**config.mk**
```make
export PLATFORM = asap7
export DESIGN_NAME = uart_rx_fsm_flat
export DESIGN_NICKNAME = d
export VERILOG_FILES = /design/src/rtl/uart_rx_pkg.sv /design/src/rtl/uart_rx_fsm_if.sv /design/src/rtl/uart_edge_bit_counter.sv /design/src/rtl/uart_rx_fsm.sv /design/src/flat_wrapper.sv
export SDC_FILE = /design/constraint.sdc
export NUM_CORES = 1
export LEC_CHECK = 0
export BUFFER_PORTS_ARGS = -buffer_cell BUFx2_ASAP7_75t_R
export CORE_MARGIN = 0.5
export CORE_UTILIZATION = 46
export CORNER = BC
export CTS_BUF_LIST = BUFx4_ASAP7_75t_R
export CTS_CLUSTER_SIZE = 24
export DETAILED_ROUTE_END_ITERATION = 12
export GPL_ROUTABILITY_DRIVEN = 1
export PLACE_DENSITY_LB_ADDON = 0.12
export SLEW_MARGIN = 20
export SYNTH_ARGS = -nofsm -noshare
export SYNTH_HDL_FRONTEND = slang
export SYNTH_SLANG_ARGS = --single-unit
```
**constraint.sdc**
```tcl
# times in ps, capacitances in fF
create_clock -name clk_based_on_prescale -period 597 [get_ports clk_based_on_prescale]
set_input_delay 0 -clock clk_based_on_prescale [delete_from_list [all_inputs] [get_ports clk_based_on_prescale]]
set_output_delay 0 -clock clk_based_on_prescale [all_outputs]
set_load 5 [all_outputs]
```
**src/rtl/uart_rx_pkg.sv**
```systemverilog
// Shared definitions for the UART receive path: frame states, legal oversampling
// ratios, frame width and parity type encoding.
package uart_rx_pkg;

    typedef enum logic [2:0] {
        IDLE   = 3'd0,
        START  = 3'd1,
        DATA   = 3'd2,
        PARITY = 3'd3,
        STOP   = 3'd4
    } rx_state_e;

    typedef enum logic {
        PAR_EVEN = 1'b0,
        PAR_ODD  = 1'b1
    } parity_type_e;

    localparam int unsigned PRESCALE_8  = 32'd8;
    localparam int unsigned PRESCALE_16 = 32'd16;
    localparam int unsigned PRESCALE_32 = 32'd32;
    localparam int unsigned DATA_BITS   = 32'd8;

    function automatic logic prescale_is_legal(input int unsigned p);
        logic legal_s;
        case (p)
            PRESCALE_8, PRESCALE_16, PRESCALE_32: legal_s = 1'b1;
            default:                              legal_s = 1'b0;
        endcase
        return legal_s;
    endfunction

endpackage

```
**src/rtl/uart_rx_fsm_if.sv**
```systemverilog
// Signal bundle between the frame sequencer (master) and the line/datapath side (slave).
interface uart_rx_fsm_if #(
    parameter int PRESCALE_W = 6
);
    logic                  rx_in;
    logic                  par_en;
    logic [PRESCALE_W-1:0] prescale;
    logic                  sampled_bit;
    logic                  par_err;
    logic [PRESCALE_W-1:0] edge_cnt;
    logic [3:0]            bit_cnt;
    logic                  dat_samp_en;
    logic                  sampled_data_valid;
    logic                  parity_check_enable;
    logic                  deser_en;
    logic                  data_valid;
    logic                  parity_error_flag;
    logic                  framing_error;

    modport master (
        input  rx_in, par_en, prescale, sampled_bit, par_err,
        output edge_cnt, bit_cnt, dat_samp_en, sampled_data_valid,
               parity_check_enable, deser_en, data_valid,
               parity_error_flag, framing_error
    );

    modport slave (
        output rx_in, par_en, prescale, sampled_bit, par_err,
        input  edge_cnt, bit_cnt, dat_samp_en, sampled_data_valid,
               parity_check_enable, deser_en, data_valid,
               parity_error_flag, framing_error
    );
endinterface

```
**src/rtl/uart_edge_bit_counter.sv**
```systemverilog
// Position counters for the receive frame: edge within the bit (wraps at last)
// and bit index (advances on each wrap). Exposes the next edge value for lookahead.
module uart_edge_bit_counter #(
    parameter int PRESCALE_W = 6
) (
    input  logic                  clk,
    input  logic                  rst,
    input  logic                  restart,
    input  logic [PRESCALE_W-1:0] last,
    output logic [PRESCALE_W-1:0] edge_cnt,
    output logic [3:0]            bit_cnt,
    output logic [PRESCALE_W-1:0] edge_next
);
    logic [PRESCALE_W-1:0] edge_r;
    logic [3:0]            bit_r;
    logic [3:0]            bit_next_s;

    // Next counter values: restart forces both to zero, otherwise wrap and advance.
    always_comb begin
        edge_next  = edge_r;
        bit_next_s = bit_r;
        if (restart) begin
            edge_next  = '0;
            bit_next_s = 4'd0;
        end else if (edge_r == last) begin
            edge_next  = '0;
            bit_next_s = bit_r + 4'd1;
        end else begin
            edge_next  = edge_r + PRESCALE_W'(1);
            bit_next_s = bit_r;
        end
    end

    // Counter registers.
    always_ff @(posedge clk) begin
        if (rst) begin
            edge_r <= '0;
            bit_r  <= 4'd0;
        end else begin
            edge_r <= edge_next;
            bit_r  <= bit_next_s;
        end
    end

    assign edge_cnt = edge_r;
    assign bit_cnt  = bit_r;

endmodule

```
**src/rtl/uart_rx_fsm.sv**
```systemverilog
// UART receive frame sequencer: start detect, bit timing, sampler/deserializer/parity
// strobes, sticky per-frame error flags and frame acceptance pulse.
module uart_rx_fsm #(
    parameter int PRESCALE_W = 6,
    parameter int DATA_BITS  = uart_rx_pkg::DATA_BITS
) (
    input  logic          clk_based_on_prescale,
    input  logic          asy_reset,
    uart_rx_fsm_if.master bus
);
    import uart_rx_pkg::*;

    rx_state_e             state_r, state_s;
    logic [PRESCALE_W-1:0] p_r, p_s;
    logic                  par_en_r, par_en_s;
    logic                  perr_r, perr_s;
    logic                  ferr_r, ferr_s;
    logic                  start_det_s, restart_s;
    logic [PRESCALE_W-1:0] edge_cnt_s, edge_next_s;
    logic [3:0]            bit_cnt_s;
    logic [PRESCALE_W-1:0] samp_pt_s, last_s, samp_pt_n_s, last_n_s;
    logic                  dat_samp_en_r, sdv_r, pce_r, deser_r, dv_r;
    logic                  dat_samp_en_n_s, sdv_n_s, pce_n_s, deser_n_s, dv_n_s;
    logic                  in_bits_n_s;

    assign samp_pt_s   = (p_r >> 1) + PRESCALE_W'(2);
    assign last_s      = p_r - PRESCALE_W'(1);
    assign samp_pt_n_s = (p_s >> 1) + PRESCALE_W'(2);
    assign last_n_s    = p_s - PRESCALE_W'(1);

    uart_edge_bit_counter #(.PRESCALE_W(PRESCALE_W)) u_cnt (
        .clk       (clk_based_on_prescale),
        .rst       (asy_reset),
        .restart   (restart_s),
        .last      (last_s),
        .edge_cnt  (edge_cnt_s),
        .bit_cnt   (bit_cnt_s),
        .edge_next (edge_next_s)
    );

    // Next-state decisions; counters restart on every start detect and while idle.
    always_comb begin
        state_s     = state_r;
        start_det_s = 1'b0;
        case (state_r)
            IDLE: begin
                if (!bus.rx_in) begin
                    state_s     = START;
                    start_det_s = 1'b1;
                end else begin
                    state_s = IDLE;
                end
            end
            START: begin
                if ((edge_cnt_s == samp_pt_s) && bus.sampled_bit) begin
                    state_s = IDLE;
                end else if (edge_cnt_s == last_s) begin
                    state_s = DATA;
                end else begin
                    state_s = START;
                end
            end
            DATA: begin
                if ((edge_cnt_s == last_s) && (bit_cnt_s == 4'(DATA_BITS))) begin
                    state_s = par_en_r ? PARITY : STOP;
                end else begin
                    state_s = DATA;
                end
            end
            PARITY: begin
                if (edge_cnt_s == last_s) begin
                    state_s = STOP;
                end else begin
                    state_s = PARITY;
                end
            end
            STOP: begin
                if ((edge_cnt_s == last_s) && !bus.rx_in) begin
                    state_s     = START;
                    start_det_s = 1'b1;
                end else if (edge_cnt_s == last_s) begin
                    state_s = IDLE;
                end else begin
                    state_s = STOP;
                end
            end
            default: state_s = IDLE;
        endcase
        restart_s = start_det_s || (state_s == IDLE);
    end

    // Frame configuration latch and sticky error flags.
    always_comb begin
        p_s      = p_r;
        par_en_s = par_en_r;
        perr_s   = perr_r;
        ferr_s   = ferr_r;
        if (start_det_s) begin
            p_s      = prescale_is_legal(32'(bus.prescale)) ? bus.prescale : PRESCALE_W'(PRESCALE_8);
            par_en_s = bus.par_en;
            perr_s   = 1'b0;
            ferr_s   = 1'b0;
        end else if ((state_r == PARITY) && (edge_cnt_s == last_s)) begin
            perr_s = bus.par_err;
        end else if ((state_r == STOP) && (edge_cnt_s == samp_pt_s) && !bus.sampled_bit) begin
            ferr_s = 1'b1;
        end else begin
            perr_s = perr_r;
        end
    end

    // Output lookahead: decode the upcoming state/edge so the outputs can be registered.
    always_comb begin
        in_bits_n_s     = (state_s == DATA) || (state_s == PARITY);
        dat_samp_en_n_s = (state_s != IDLE);
        sdv_n_s         = in_bits_n_s && (edge_next_s == samp_pt_n_s);
        deser_n_s       = (state_s == DATA) && (edge_next_s == samp_pt_n_s);
        pce_n_s         = in_bits_n_s && par_en_s;
        dv_n_s          = (state_s == STOP) && (edge_next_s == last_n_s) && !perr_s && !ferr_s;
    end

    // State, configuration, flag and output registers.
    always_ff @(posedge clk_based_on_prescale) begin
        if (asy_reset) begin
            state_r       <= IDLE;
            p_r           <= PRESCALE_W'(PRESCALE_8);
            par_en_r      <= 1'b0;
            perr_r        <= 1'b0;
            ferr_r        <= 1'b0;
            dat_samp_en_r <= 1'b0;
            sdv_r         <= 1'b0;
            pce_r         <= 1'b0;
            deser_r       <= 1'b0;
            dv_r          <= 1'b0;
        end else begin
            state_r       <= state_s;
            p_r           <= p_s;
            par_en_r      <= par_en_s;
            perr_r        <= perr_s;
            ferr_r        <= ferr_s;
            dat_samp_en_r <= dat_samp_en_n_s;
            sdv_r         <= sdv_n_s;
            pce_r         <= pce_n_s;
            deser_r       <= deser_n_s;
            dv_r          <= dv_n_s;
        end
    end

    assign bus.edge_cnt            = edge_cnt_s;
    assign bus.bit_cnt             = bit_cnt_s;
    assign bus.dat_samp_en         = dat_samp_en_r;
    assign bus.sampled_data_valid  = sdv_r;
    assign bus.parity_check_enable = pce_r;
    assign bus.deser_en            = deser_r;
    assign bus.data_valid          = dv_r;
    assign bus.parity_error_flag   = perr_r;
    assign bus.framing_error       = ferr_r;

endmodule
```
**src/flat_wrapper.sv**
```systemverilog
// flat-port wrapper written by rule: the top's interface ports become plain ports
module uart_rx_fsm_flat import uart_rx_pkg::*;
#(
    parameter int PRESCALE_W = 6,
    parameter int DATA_BITS  = uart_rx_pkg::DATA_BITS
)
  (clk_based_on_prescale, asy_reset, bus_rx_in, bus_par_en, bus_prescale, bus_sampled_bit, bus_par_err, bus_edge_cnt, bus_bit_cnt, bus_dat_samp_en, bus_sampled_data_valid, bus_parity_check_enable, bus_deser_en, bus_data_valid, bus_parity_error_flag, bus_framing_error);
  uart_rx_fsm_if #(.PRESCALE_W(PRESCALE_W)) bus_i ();
  input  logic clk_based_on_prescale;
  input  logic asy_reset;
  input wire logic [$bits(bus_i.rx_in)-1:0] bus_rx_in;
  input wire logic [$bits(bus_i.par_en)-1:0] bus_par_en;
  input wire logic [$bits(bus_i.prescale)-1:0] bus_prescale;
  input wire logic [$bits(bus_i.sampled_bit)-1:0] bus_sampled_bit;
  input wire logic [$bits(bus_i.par_err)-1:0] bus_par_err;
  output wire logic [$bits(bus_i.edge_cnt)-1:0] bus_edge_cnt;
  output wire logic [$bits(bus_i.bit_cnt)-1:0] bus_bit_cnt;
  output wire logic [$bits(bus_i.dat_samp_en)-1:0] bus_dat_samp_en;
  output wire logic [$bits(bus_i.sampled_data_valid)-1:0] bus_sampled_data_valid;
  output wire logic [$bits(bus_i.parity_check_enable)-1:0] bus_parity_check_enable;
  output wire logic [$bits(bus_i.deser_en)-1:0] bus_deser_en;
  output wire logic [$bits(bus_i.data_valid)-1:0] bus_data_valid;
  output wire logic [$bits(bus_i.parity_error_flag)-1:0] bus_parity_error_flag;
  output wire logic [$bits(bus_i.framing_error)-1:0] bus_framing_error;
  assign bus_i.rx_in = bus_rx_in;
  assign bus_i.par_en = bus_par_en;
  assign bus_i.prescale = bus_prescale;
  assign bus_i.sampled_bit = bus_sampled_bit;
  assign bus_i.par_err = bus_par_err;
  assign bus_edge_cnt = bus_i.edge_cnt;
  assign bus_bit_cnt = bus_i.bit_cnt;
  assign bus_dat_samp_en = bus_i.dat_samp_en;
  assign bus_sampled_data_valid = bus_i.sampled_data_valid;
  assign bus_parity_check_enable = bus_i.parity_check_enable;
  assign bus_deser_en = bus_i.deser_en;
  assign bus_data_valid = bus_i.data_valid;
  assign bus_parity_error_flag = bus_i.parity_error_flag;
  assign bus_framing_error = bus_i.framing_error;
  uart_rx_fsm #(.PRESCALE_W(PRESCALE_W), .DATA_BITS(DATA_BITS)) u_core (.clk_based_on_prescale(clk_based_on_prescale), .asy_reset(asy_reset), .bus(bus_i));
endmodule
```
==> results of run 1 <==
## area by class of cell
cell class              instances  area, um^2
clock inverters                 1      0.0583
flip-flops and latches         27        7.87
fillers                       371        29.2
well taps                      58        1.69
inverters                      31        1.39
multi-input cells             186        19.8
repair buffers                 37        2.70
clock buffers                   3       0.306
## per-layer routing
metal | vias to the layer above | GRT usage (%) | routed length (um)
M1 | 920 | - | -
M2 | 1206 | 21.8 | 247
M3 | 135 | 16.6 | 276
M4 | 23 | 1.73 | 44
M5 | 0 | 2.00 | 10
M6 | 0 | 0 | 0
M7 | - | 0 | 0
## power breakdown
| part | leakage [uW] | internal, uW | switching [uW] | total, uW |
|---|---|---|---|---|
| combinational | 0.0179 | 13.3 | 15.8 | 29.1 |
| sequential | 0.00439 | 69.2 | 2.18 | 71.4 |
| clock | 0.000261 | 12.8 | 22.2 | 35.0 |
| total | 0.0226 | 95.3 | 40.1 | 136 |
## state kept, by name (all words and copies together) (netlist names)
signal	count
u_core.bus.data_valid	1
u_core.bus.parity_check_enable	1
u_core.u_cnt.bit_cnt	4
u_core.bus.sampled_data_valid	1
u_core.bus.parity_error_flag	1
u_core.u_cnt.edge_cnt	6
u_core.bus.dat_samp_en	1
u_core.bus.framing_error	1
u_core.bus.deser_en	1
u_core.par_en_r	1
u_core.state_r	3
u_core.p_r	6
## stage by stage
| stage | setup slack [ps] | cells |
|---|---|---|
| 6_report | 170 | 343 |
| 5_1_grt | 159 | 343 |
| 4_1_cts | 175 | 343 |
| 3_5_place_dp | 172 | 330 |
| 3_3_place_gp | 176 | 330 |
| 2_1_floorplan | 252 | 257 |
## synthesized netlist by cell type, types with 4 or more instances
cell,number
BUFx3,4
NOR2x1,24
OR2x2,9
AND4x1,5
AND3x1,17
OR4x1,7
NAND2x1,16
OA211x2,5
OA21x2,6
XOR2x2,4
AND2x2,13
INVx1,29
DFFHQNx1,27
BUFx2,5
AO21x1,18
BUFx6f,4
XNOR2x2,18
OR3x1,13
AOI21x1,8
NOR3x1,6
## kinds of logic after synthesis
| group | count (synthesis) |
|---|---|
| AND/OR/NAND/NOR | 119 |
| flip-flops | 27 |
| XOR/XNOR | 22 |
| AO/OA/AOI/OAI | 45 |
| buffers and inverters | 44 |
## final timing paths
path,startpoint,end,slack (ps),cells past startpoint
worst max-delay path,u_core.p_r[2]$_SDFF_PP0_,u_core.bus.deser_en$_SDFF_PP0_,170,10
worst min-delay path,bus_prescale[4],u_core.p_r[5]$_SDFF_PP0_,0.5,5
worst max register to register,u_core.p_r[2]$_SDFF_PP0_,u_core.bus.deser_en$_SDFF_PP0_,170,10
worst min register to register,u_core.bus.framing_error$_SDFF_PP0_,u_core.bus.framing_error$_SDFF_PP0_,48,3
## repair_timing
| item | CTS | global route |
|---|---|---|
| endpoints found under the hold margin | 12 | 0 |
| resized for setup | 0 | 0 |
| hold buffers | 9 | 0 |
## worst max-delay path, stage by stage, from the launching register on
cell      delay (ps)
DFFHQNx1          69
XOR2x2            35
OR5x1             38
AND3x2            21
OR3x1             59
OA211x2           53
OA211x2           38
OR4x1             31
XNOR2x2           22
AND4x1            25
AND4x2            26
==> metrics.md, run 1 <==
| Metric | Value |
|---|---|
| Outcome | finished, final reports clean |
| Hold Violations, Final | 0 |
| Mapped Nets | 269 |
| Crit Path Class | flop to flop |
| Power Dens Cells | 4000 nW/um^2 |
| Critical Path AT | 463 ps |
| Drt total wl | 578 um |
| Yosys cell types | 33 |
| Hold WC Path Type | primary input to flop |
| Clock Latency Late Sink | 42 ps |
| XOR/XNOR share of the synthesized area | 11.6% |
| Worst Path Max Fanout | 19 |
| # H-tree levels | 1 |
| Most common cell after layout, fill and taps aside | BUFx2 |
| Max Clock Freq | 2340 MHz |
| CTS Sinks | 27 |
| Synth warnings | 1 |
| GP Congestion | 0.535 |
| Pleak | 0.0226 uW |
| Remaining Overflow, GRT | 0 |
| Initial DRC count | 47 |
| Minimum clock period | 427 ps |
| CTS Root Cell | BUFx4 |
| Final Cell Area | 33.8 um^2 |
| CORE AREA | 63.0 um^2 |
| WHS | 0.450 ps |
| Max VDD drop | 0.00108 V |
| DIE WIDTH | 9.13 um |
| Area leader, netlist | DFFHQNx1 |
| Core Util, Final | 53.7% |
| Most frequent cells in the layout | 37 x BUFx2, 29 x INVx1, 27 x DFFHQNx1 |
| WL per Instance | 1.69 um |
| Post-DRT Antenna Nets | 0 |
| Die ar. | 83.3 um^2 |
| Simple-Gate Fraction of Synth Area | 37.0% |
| Final period util | 71.6% |
| Clock-pin slew on the worst setup and hold paths | 22 ps |
| CTS Buf Count | 3 |
| DR pass1 iterations | 2 |
| Adder-Cell Fraction of Synth Area | 0% |
| Seq/Total Area, Yosys | 25.9% |
| Core Rows | 29 |
| Post-CTS Setup Inserts | 0 |
| Top-level I/O count | 29 |
| #FFs+latches synth | 27 |
| CP required | 633 ps |
| Total GRT Usage | 8.68% |
| Number of remaining DRC errors | 0 |
| Post-DP Area | 32.8 um^2 |
| Share of layout cells above drive strength 1 | 37.5% |
| Ys flop type | DFFHQNx1 |
| IO Port Bufs | 28 |
| Largest net degree at the start of global routing | 22 |
| Worst-margin pin slew | 112 ps |
| Max Root-Sink Buffers | 2 |
| Die Y | 9.13 um |
| First-pass GRT wire length | 927 um |
| Antenna Cells | 0 |
| Crit start category | flop |
| Fin Clk Skew | 3.21 ps |
| Post-synth top area share | 25.9% |
| CP Capture Type | flop |
| Final slew viol count | 0 |
| Vias in the first global route | 2039 |
| Synthesis-to-finish area growth | 11.4% |
| Vias post-DR | 2284 |
| Post-DP HPWL | 460 um |
| Top post-synthesis cells by area | DFFHQNx1 26%, XNOR2x2 9.5%, NOR2x1 6.9% |
| Cells after synthesis | 257 |
| Syn_area_per_cell | 0.118 um^2 |
| Mapped cell area | 30.4 um^2 |
| RSZ-0062 raised after global routing | no |
| Initial Utilization | 48.2% |
| Via/cell ratio | 6.66 |
| Setup TNS | 0 ps |
| Post-layout power | 136 uW |
| Fin nets | 298 |
| CTS tree | built |
| Worst slew margin | 65.1% |
| Largest family of logic cells by synthesized area | simple AND/OR/NAND/NOR gates |
| Final setup fails | 0 |
| Compound-Gate Fraction of Synth Area | 16.7% |
| Async S/R FF share, synth | 0% |
| Max Cap Viol | 0 |
Power figures use the tool's default switching activity.
==> run 2: changes to the inputs <==
Clock period 597 ps to 440 ps, I/O delays scaled along.
==> metrics.md, run 2 (same netlist as run 1, synthesis figures left out) <==
| Metric | Value |
|---|---|
| Post-CTS sizing | 0 (unchanged) |
| Fin nets | 301 (+1.0%) |
| Post-DRT Antenna Nets | 0 (unchanged) |
| Via/cell ratio | 6.40 (-3.9%) |
| FILL cells | 378 (+1.9%) |
| Reg2Reg Depth | 10 (unchanged) |
| Final period util | 83.8% (+12 points) |
| Sw Share | 30.0% (+0.35 points) |
| Critical-path top delay cell | DFFHQNx1 |
| CTS tree | built |
| Outcome | finished, final reports clean |
| Synthesis-to-finish area growth | 12.3% |
| Crit start category | flop |
| Most frequent cells in the layout | 38 x BUFx2, 29 x INVx1, 27 x DFFHQNx1 |
| Critical Path AT | 403 ps (-59 ps) |
| M4 GRT Util | 1.39% (-0.34 points) |
| # H-tree levels | 1 (unchanged) |
| Top-level I/O count | 29 (unchanged) |
| Seq pwr share | 51.9% (-0.8 points) |
| Power Internal | 131 uW (+37%) |
| M3 Usage GRT | 16.2% (-0.37 points) |
| Post-DP HPWL | 448 um (-2.6%) |
| Post-DP Area | 33.0 um^2 (+0.53%) |
| Fin Clk Skew | 2.94 ps (-0.275 ps) |
| Hold WC Path Type | primary input to flop |
| Vias in the first global route | 2034 (-0.25%) |
| Most used cell along the critical path | AND4x2 |
| Worst slew margin | 77.0% (+12 points) |
| Setup TNS | 0 ps (unchanged) |
| Max Clock Freq | 2710 MHz (+16%) |
| Hold Violations, Final | 0 (unchanged) |
| Max Cap Viol | 0 (unchanged) |
| Clock-pin slew on the worst setup and hold paths | 23 ps (+2 ps) |
| Layer with the highest usage | M2 |
| CP peak stage delay | 70 ps (about the same) |
| First-pass GRT wire length | 926 um (-0.11%) |
| CP required | 475 ps (-158 ps) |
| Final slew viol count | 0 (unchanged) |
| Pleak | 0.0229 uW (+1.4%) |
| Drt total wl | 567 um (-1.9%) |
| Area of the multi-input gates | 19.8 um^2 (unchanged) |
| Worst Path Max Fanout | 12 (-7) |
| DR pass1 iterations | 2 (unchanged) |
| WHS | 0.429 ps (-0.0210 ps) |
| Max Root-Sink Buffers | 2 (unchanged) |
| CORE AREA | 63.0 um^2 (unchanged) |
| GP Congestion | 0.577 (+7.9%) |
| Share of layout cells above drive strength 1 | 38.2% (+0.65 points) |
| Power Dens Cells | 5470 nW/um^2 (+37%) |
| Die ar. | 83.3 um^2 (unchanged) |
| M2 Use GR | 21.6% (-0.20 points) |
| Die Y | 9.13 um (unchanged) |
| RSZ-0062 raised after global routing | no |
| CTS Buf Count | 3 (unchanged) |
| Core Rows | 29 (unchanged) |
| Clock Power Share | 26.6% (+0.8 points) |
| Register area | 7.87 um^2 (unchanged) |
| CP Capture Type | flop |
| DIE WIDTH | 9.13 um (unchanged) |
| IO Port Bufs | 28 (unchanged) |
| Hold Path Stages | 6 (+1) |
| Initial Utilization | 48.2% (unchanged) |
| Total GRT Usage | 8.47% (-0.21 points) |
| Worst-margin pin slew | 73.5 ps (-38.1 ps) |
| Final Cell Area | 34.1 um^2 (+0.82%) |
| Clock Latency Late Sink | 42 ps (about the same) |
| CTS Root Cell | BUFx4 |
| Initial DRC count | 13 (-72%) |
| Crit Path Class | flop to flop |
| Vias post-DR | 2214 (-3.1%) |
| Most common cell after layout, fill and taps aside | BUFx2 |
| P_sw | 55.9 uW (+39%) |
| Remaining Overflow, GRT | 0 (unchanged) |
| WL per Instance | 1.64 um (-2.8%) |
| Max VDD drop | 0.00169 V (+57%) |
| Antenna Cells | 0 (unchanged) |
| CTS Sinks | 27 (unchanged) |
| Critical-path cell list | AND4x2, NOR3x1, OR3x1, OA33x2, AND2x2, OA211x2, OR4x1, XNOR2x2, AND4x1, AND4x2 |
| Comb power frac | 21.5% (about the same) |
| Final setup fails | 0 (unchanged) |
| Largest net degree at the start of global routing | 19 (-14%) |
| Minimum clock period | 369 ps (-58.6 ps) |
| Number of remaining DRC errors | 0 (unchanged) |
## run 2: changes by cell type in the layout (fill, tap and decap cells not counted), sizes merged
cell	change
BUF	+3
## run 2: stage by stage
stage | worst slack, ps | util (%) | std cells | power [uW]
finish | 71.4 | 54.2 | 346 | 187
global route | 63.9 | 54.2 | 346 | 191
CTS | 74.1 | 54.2 | 346 | 187
detailed placement | 71.3 | 52.4 | 332 | 138
global placement | 73.1 | 52.4 | 332 | 139
floorplan | 95.0 | - | 257 | 135
## run 2: path summary, 6_finish.rpt
check                                  startpoint                                   end  slack, ps
min                               bus_sampled_bit   u_core.bus.framing_error$_SDFF_PP0_        0.4
min reg2reg  u_core.u_cnt.bit_cnt[2]$_SDFFE_PP0P_  u_core.u_cnt.bit_cnt[2]$_SDFFE_PP0P_         48
max reg2reg              u_core.p_r[1]$_SDFF_PP0_        u_core.bus.deser_en$_SDFF_PP0_         71
max                      u_core.p_r[1]$_SDFF_PP0_        u_core.bus.deser_en$_SDFF_PP0_         71
## run 2: area by class of cell
cell class              instances  share of cell area (%)
clock buffers                   3                   0.897
clock inverters                 1                   0.256
inverters                      31                    4.06
multi-input cells             186                    58.1
flip-flops and latches         27                    23.1
well taps                      58                    4.96
repair buffers                 40                    8.63
## run 2: power groups by stage
stage | clock network [uW] | registers (uW) | logic (uW)
after floorplan | 0 | 98.6 | 35.9
after global placement | 0 | 101 | 37.9
after detailed placement | 0 | 101 | 37.9
after CTS | 50.0 | 96.8 | 40.1
after global routing | 52.2 | 97.0 | 41.8
final | 49.6 | 96.9 | 40.2
## run 2: routing by layer
metal	share of wire (%)	wire length, um	up-vias
M1	-	-	926
M2	46	259	1159
M3	47	265	112
M4	5.8	33	17
M5	1.4	8	0
M6	0	0	0
M7	0	0	-
## run 2: critical path, delay by kind of cell, from the launching register on
family | cells | cell delay [ps]
xor gates and xnor gates | 1 | 21
DFF | 1 | 70
AOI/OAI and AO/OA | 2 | 78
and+or+nand+nor | 7 | 190
## run 2: what timing repair did
| action | 4_1_cts | 5_1_grt |
|---|---|---|
| hold buffers | 10 | 0 |
| endpoints found under the hold margin | 12 | 0 |
| setup buffers | 0 | 0 |
==> run 3: changes to the inputs <==
Clock period 440 ps to 340 ps, I/O delays scaled along.
==> metrics.md, run 3 (same netlist as run 1, synthesis figures left out) <==
| Metric | Value |
|---|---|
| Outcome | finished, final reports clean |
| Critical Path AT | 364 ps (-40 ps) |
| Worst Path Max Fanout | 7 (-5) |
| M2 WL | 262 um (+1.2%) |
| Crit start category | flop |
| Largest net degree at the start of global routing | 19 (unchanged) |
| Clock Power Share | 26.4% (-0.2 points) |
| # H-tree levels | 1 (unchanged) |
| Worst setup margin | 11.7 ps (-59.7 ps) |
| CTS Hold Bufs | 9 (-1) |
| Vias in the first global route | 2105 (+3.5%) |
| WL per Instance | 1.64 um (+0.35%) |
| CORE AREA | 63.0 um^2 (unchanged) |
| Worst slack at placement | 11.6 ps (-59.7 ps) |
| IO Port Bufs | 28 (unchanged) |
| Hold Violations, Final | 0 (unchanged) |
| Max Clock Freq | 3050 MHz (+12%) |
| CP Buf/Inv Count | 2 (+2) |
| Seq pwr share | 50.4% (-1.5 points) |
| Max VDD drop | 0.00204 V (+20%) |
| Drt total wl | 592 um (+4.4%) |
| P_sw | 74.4 uW (+33%) |
| Die Y | 9.13 um (unchanged) |
| Delay-heaviest family, CP | simple AND/OR/NAND/NOR gates |
| Top-level I/O count | 29 (unchanged) |
| DIE WIDTH | 9.13 um (unchanged) |
| M3 wire length | 275 um (+3.8%) |
| Critical-path cell list | BUFx3, NAND2x1, OR4x1, AND3x2, OR3x1, OA211x2, OA211x2, BUFx6f, OR3x2, NAND2x1, AND4x1, AND4x2 |
| CTS Sinks | 27 (unchanged) |
| Minimum clock period | 328 ps (-40.3 ps) |
| Hold WC Path Type | primary input to flop |
| CP peak stage delay | 53 ps (-17 ps) |
| Crit Path Class | flop to flop |
| Comb power frac | 23.2% (+1.7 points) |
| Antenna Cells | 0 (unchanged) |
| Vias post-DR | 2317 (+4.7%) |
| Worst slew margin | 84.0% (+6.9 points) |
| Max Cap Viol | 0 (unchanged) |
| Power Dens Cells | 6960 nW/um^2 (+27%) |
| Pleak | 0.0250 uW (+9.1%) |
| Remaining Overflow, GRT | 0 (unchanged) |
| Clock Latency Late Sink | 43 ps (about the same) |
| Number of remaining DRC errors | 0 (unchanged) |
| Initial Utilization | 48.2% (unchanged) |
| Share of layout cells above drive strength 1 | 41.1% (+2.9 points) |
| Post-CTS Setup Inserts | 0 (unchanged) |
| M4 routed WL | 42 um (+27%) |
| Critical-path top delay cell | DFFHQNx1 |
| Synthesis-to-finish area growth | 16.9% |
| First-pass GRT wire length | 959 um (+3.6%) |
| Worst-margin pin slew | 51.3 ps (-22.2 ps) |
| Setup TNS | 0 ps (unchanged) |
| Fin Clk Skew | 3.18 ps (+0.242 ps) |
| Post-DP Area | 34.5 um^2 (+4.5%) |
| Final Cell Area | 35.5 um^2 (+4.1%) |
| Post-DRT Antenna Nets | 0 (unchanged) |
| Post-CTS sizing | 0 (unchanged) |
| Post-DP HPWL | 476 um (+6.1%) |
| Total GRT Usage | 8.85% (+0.38 points) |
| CTS Root Cell | BUFx4 |
| Final setup fails | 0 (unchanged) |
| GP Congestion | 0.553 (-4.2%) |
| DR pass1 iterations | 2 (unchanged) |
| Core Rows | 29 (unchanged) |
| CTS tree | built |
| Cell Count, Final, Fillers Out | 360 (+4.0%) |
| RSZ-0062 raised after global routing | no |
| Final slew viol count | 0 (unchanged) |
| CTS Buf Count | 3 (unchanged) |
| Clock-pin slew on the worst setup and hold paths | 24 ps (about the same) |
| Final period util | 96.6% (+13 points) |
| Max Root-Sink Buffers | 2 (unchanged) |
| CP required | 376 ps (-99 ps) |
| Most frequent cells in the layout | 37 x BUFx2, 29 x INVx1, 27 x DFFHQNx1 |
| CP Capture Type | flop |
| Most common cell after layout, fill and taps aside | BUFx2 |
| Fin nets | 315 (+4.7%) |
| Placed insts | 347 (+4.5%) |
| Initial DRC count | 28 (+15) |
| Core Util, Final | 56.4% (+2.2 points) |
| Via/cell ratio | 6.44 (+0.58%) |
| Die ar. | 83.3 um^2 (unchanged) |
| Power Internal | 173 uW (+32%) |
| Sw Share | 30.1% (+0.12 points) |
==> run 3: path summary, 6_finish.rpt <==
kind / slack (ps) / endpoint / startpoint / depth (start not counted)
worst min register to register: 49 / u_core.u_cnt.bit_cnt[2]$_SDFFE_PP0P_ / u_core.u_cnt.bit_cnt[2]$_SDFFE_PP0P_ / 2
worst max-delay path: 12 / u_core.bus.deser_en$_SDFF_PP0_ / u_core.p_r[1]$_SDFF_PP0_ / 12
worst max register to register: 12 / u_core.bus.deser_en$_SDFF_PP0_ / u_core.p_r[1]$_SDFF_PP0_ / 12
worst min-delay path: 0.8 / u_core.bus.framing_error$_SDFF_PP0_ / bus_sampled_bit / 6
==> run 3: metal layers <==
layer  part of all wire, %  track usage [%]  vias up
M1                       -                -      954
M2                      44             22.8     1230
M3                      46             16.9      111
M4                     7.1             1.34       22
M5                     2.0             1.85        0
M6                       0                0        0
M7                       0                0        -
==> run 3: worst register-to-register path, delay by kind of cell, from the launching register on <==
kind            cells  stage delay, ps
flops               1              53
simple gates        8             175
compound gates      2              54
buf+inv             2              40
==> run 3: layout make-up <==
class | instances | area [um^2]
Fill cell | 352 | 27.5
Multi-Input combinational cell | 186 | 19.8
Sequential cell | 27 | 7.87
Timing Repair Buffer | 54 | 4.36
Tap cell | 58 | 1.69
Inverter | 31 | 1.39
Clock buffer | 3 | 0.306
Clock inverter | 1 | 0.0875
==> run 3: power groups by stage <==
stage | Clock [uW] | Sequential (uW) | Combinational, uW
after global routing | 68.6 | 125 | 60.0
after floorplan | 0 | 128 | 46.6
after global placement | 0 | 129 | 54.9
after CTS | 66.0 | 125 | 57.5
after detailed placement | 0 | 129 | 55.0
final | 65.3 | 125 | 57.4
==> run 3: metrics by stage <==
step | hold WS (ps) | total power (uW)
2_1_floorplan | 13.7 | 174
3_3_place_gp | 27.3 | 184
3_5_place_dp | 26.9 | 184
4_1_cts | 0.531 | 248
5_1_grt | 2.92 | 253
6_report | 0.816 | 247
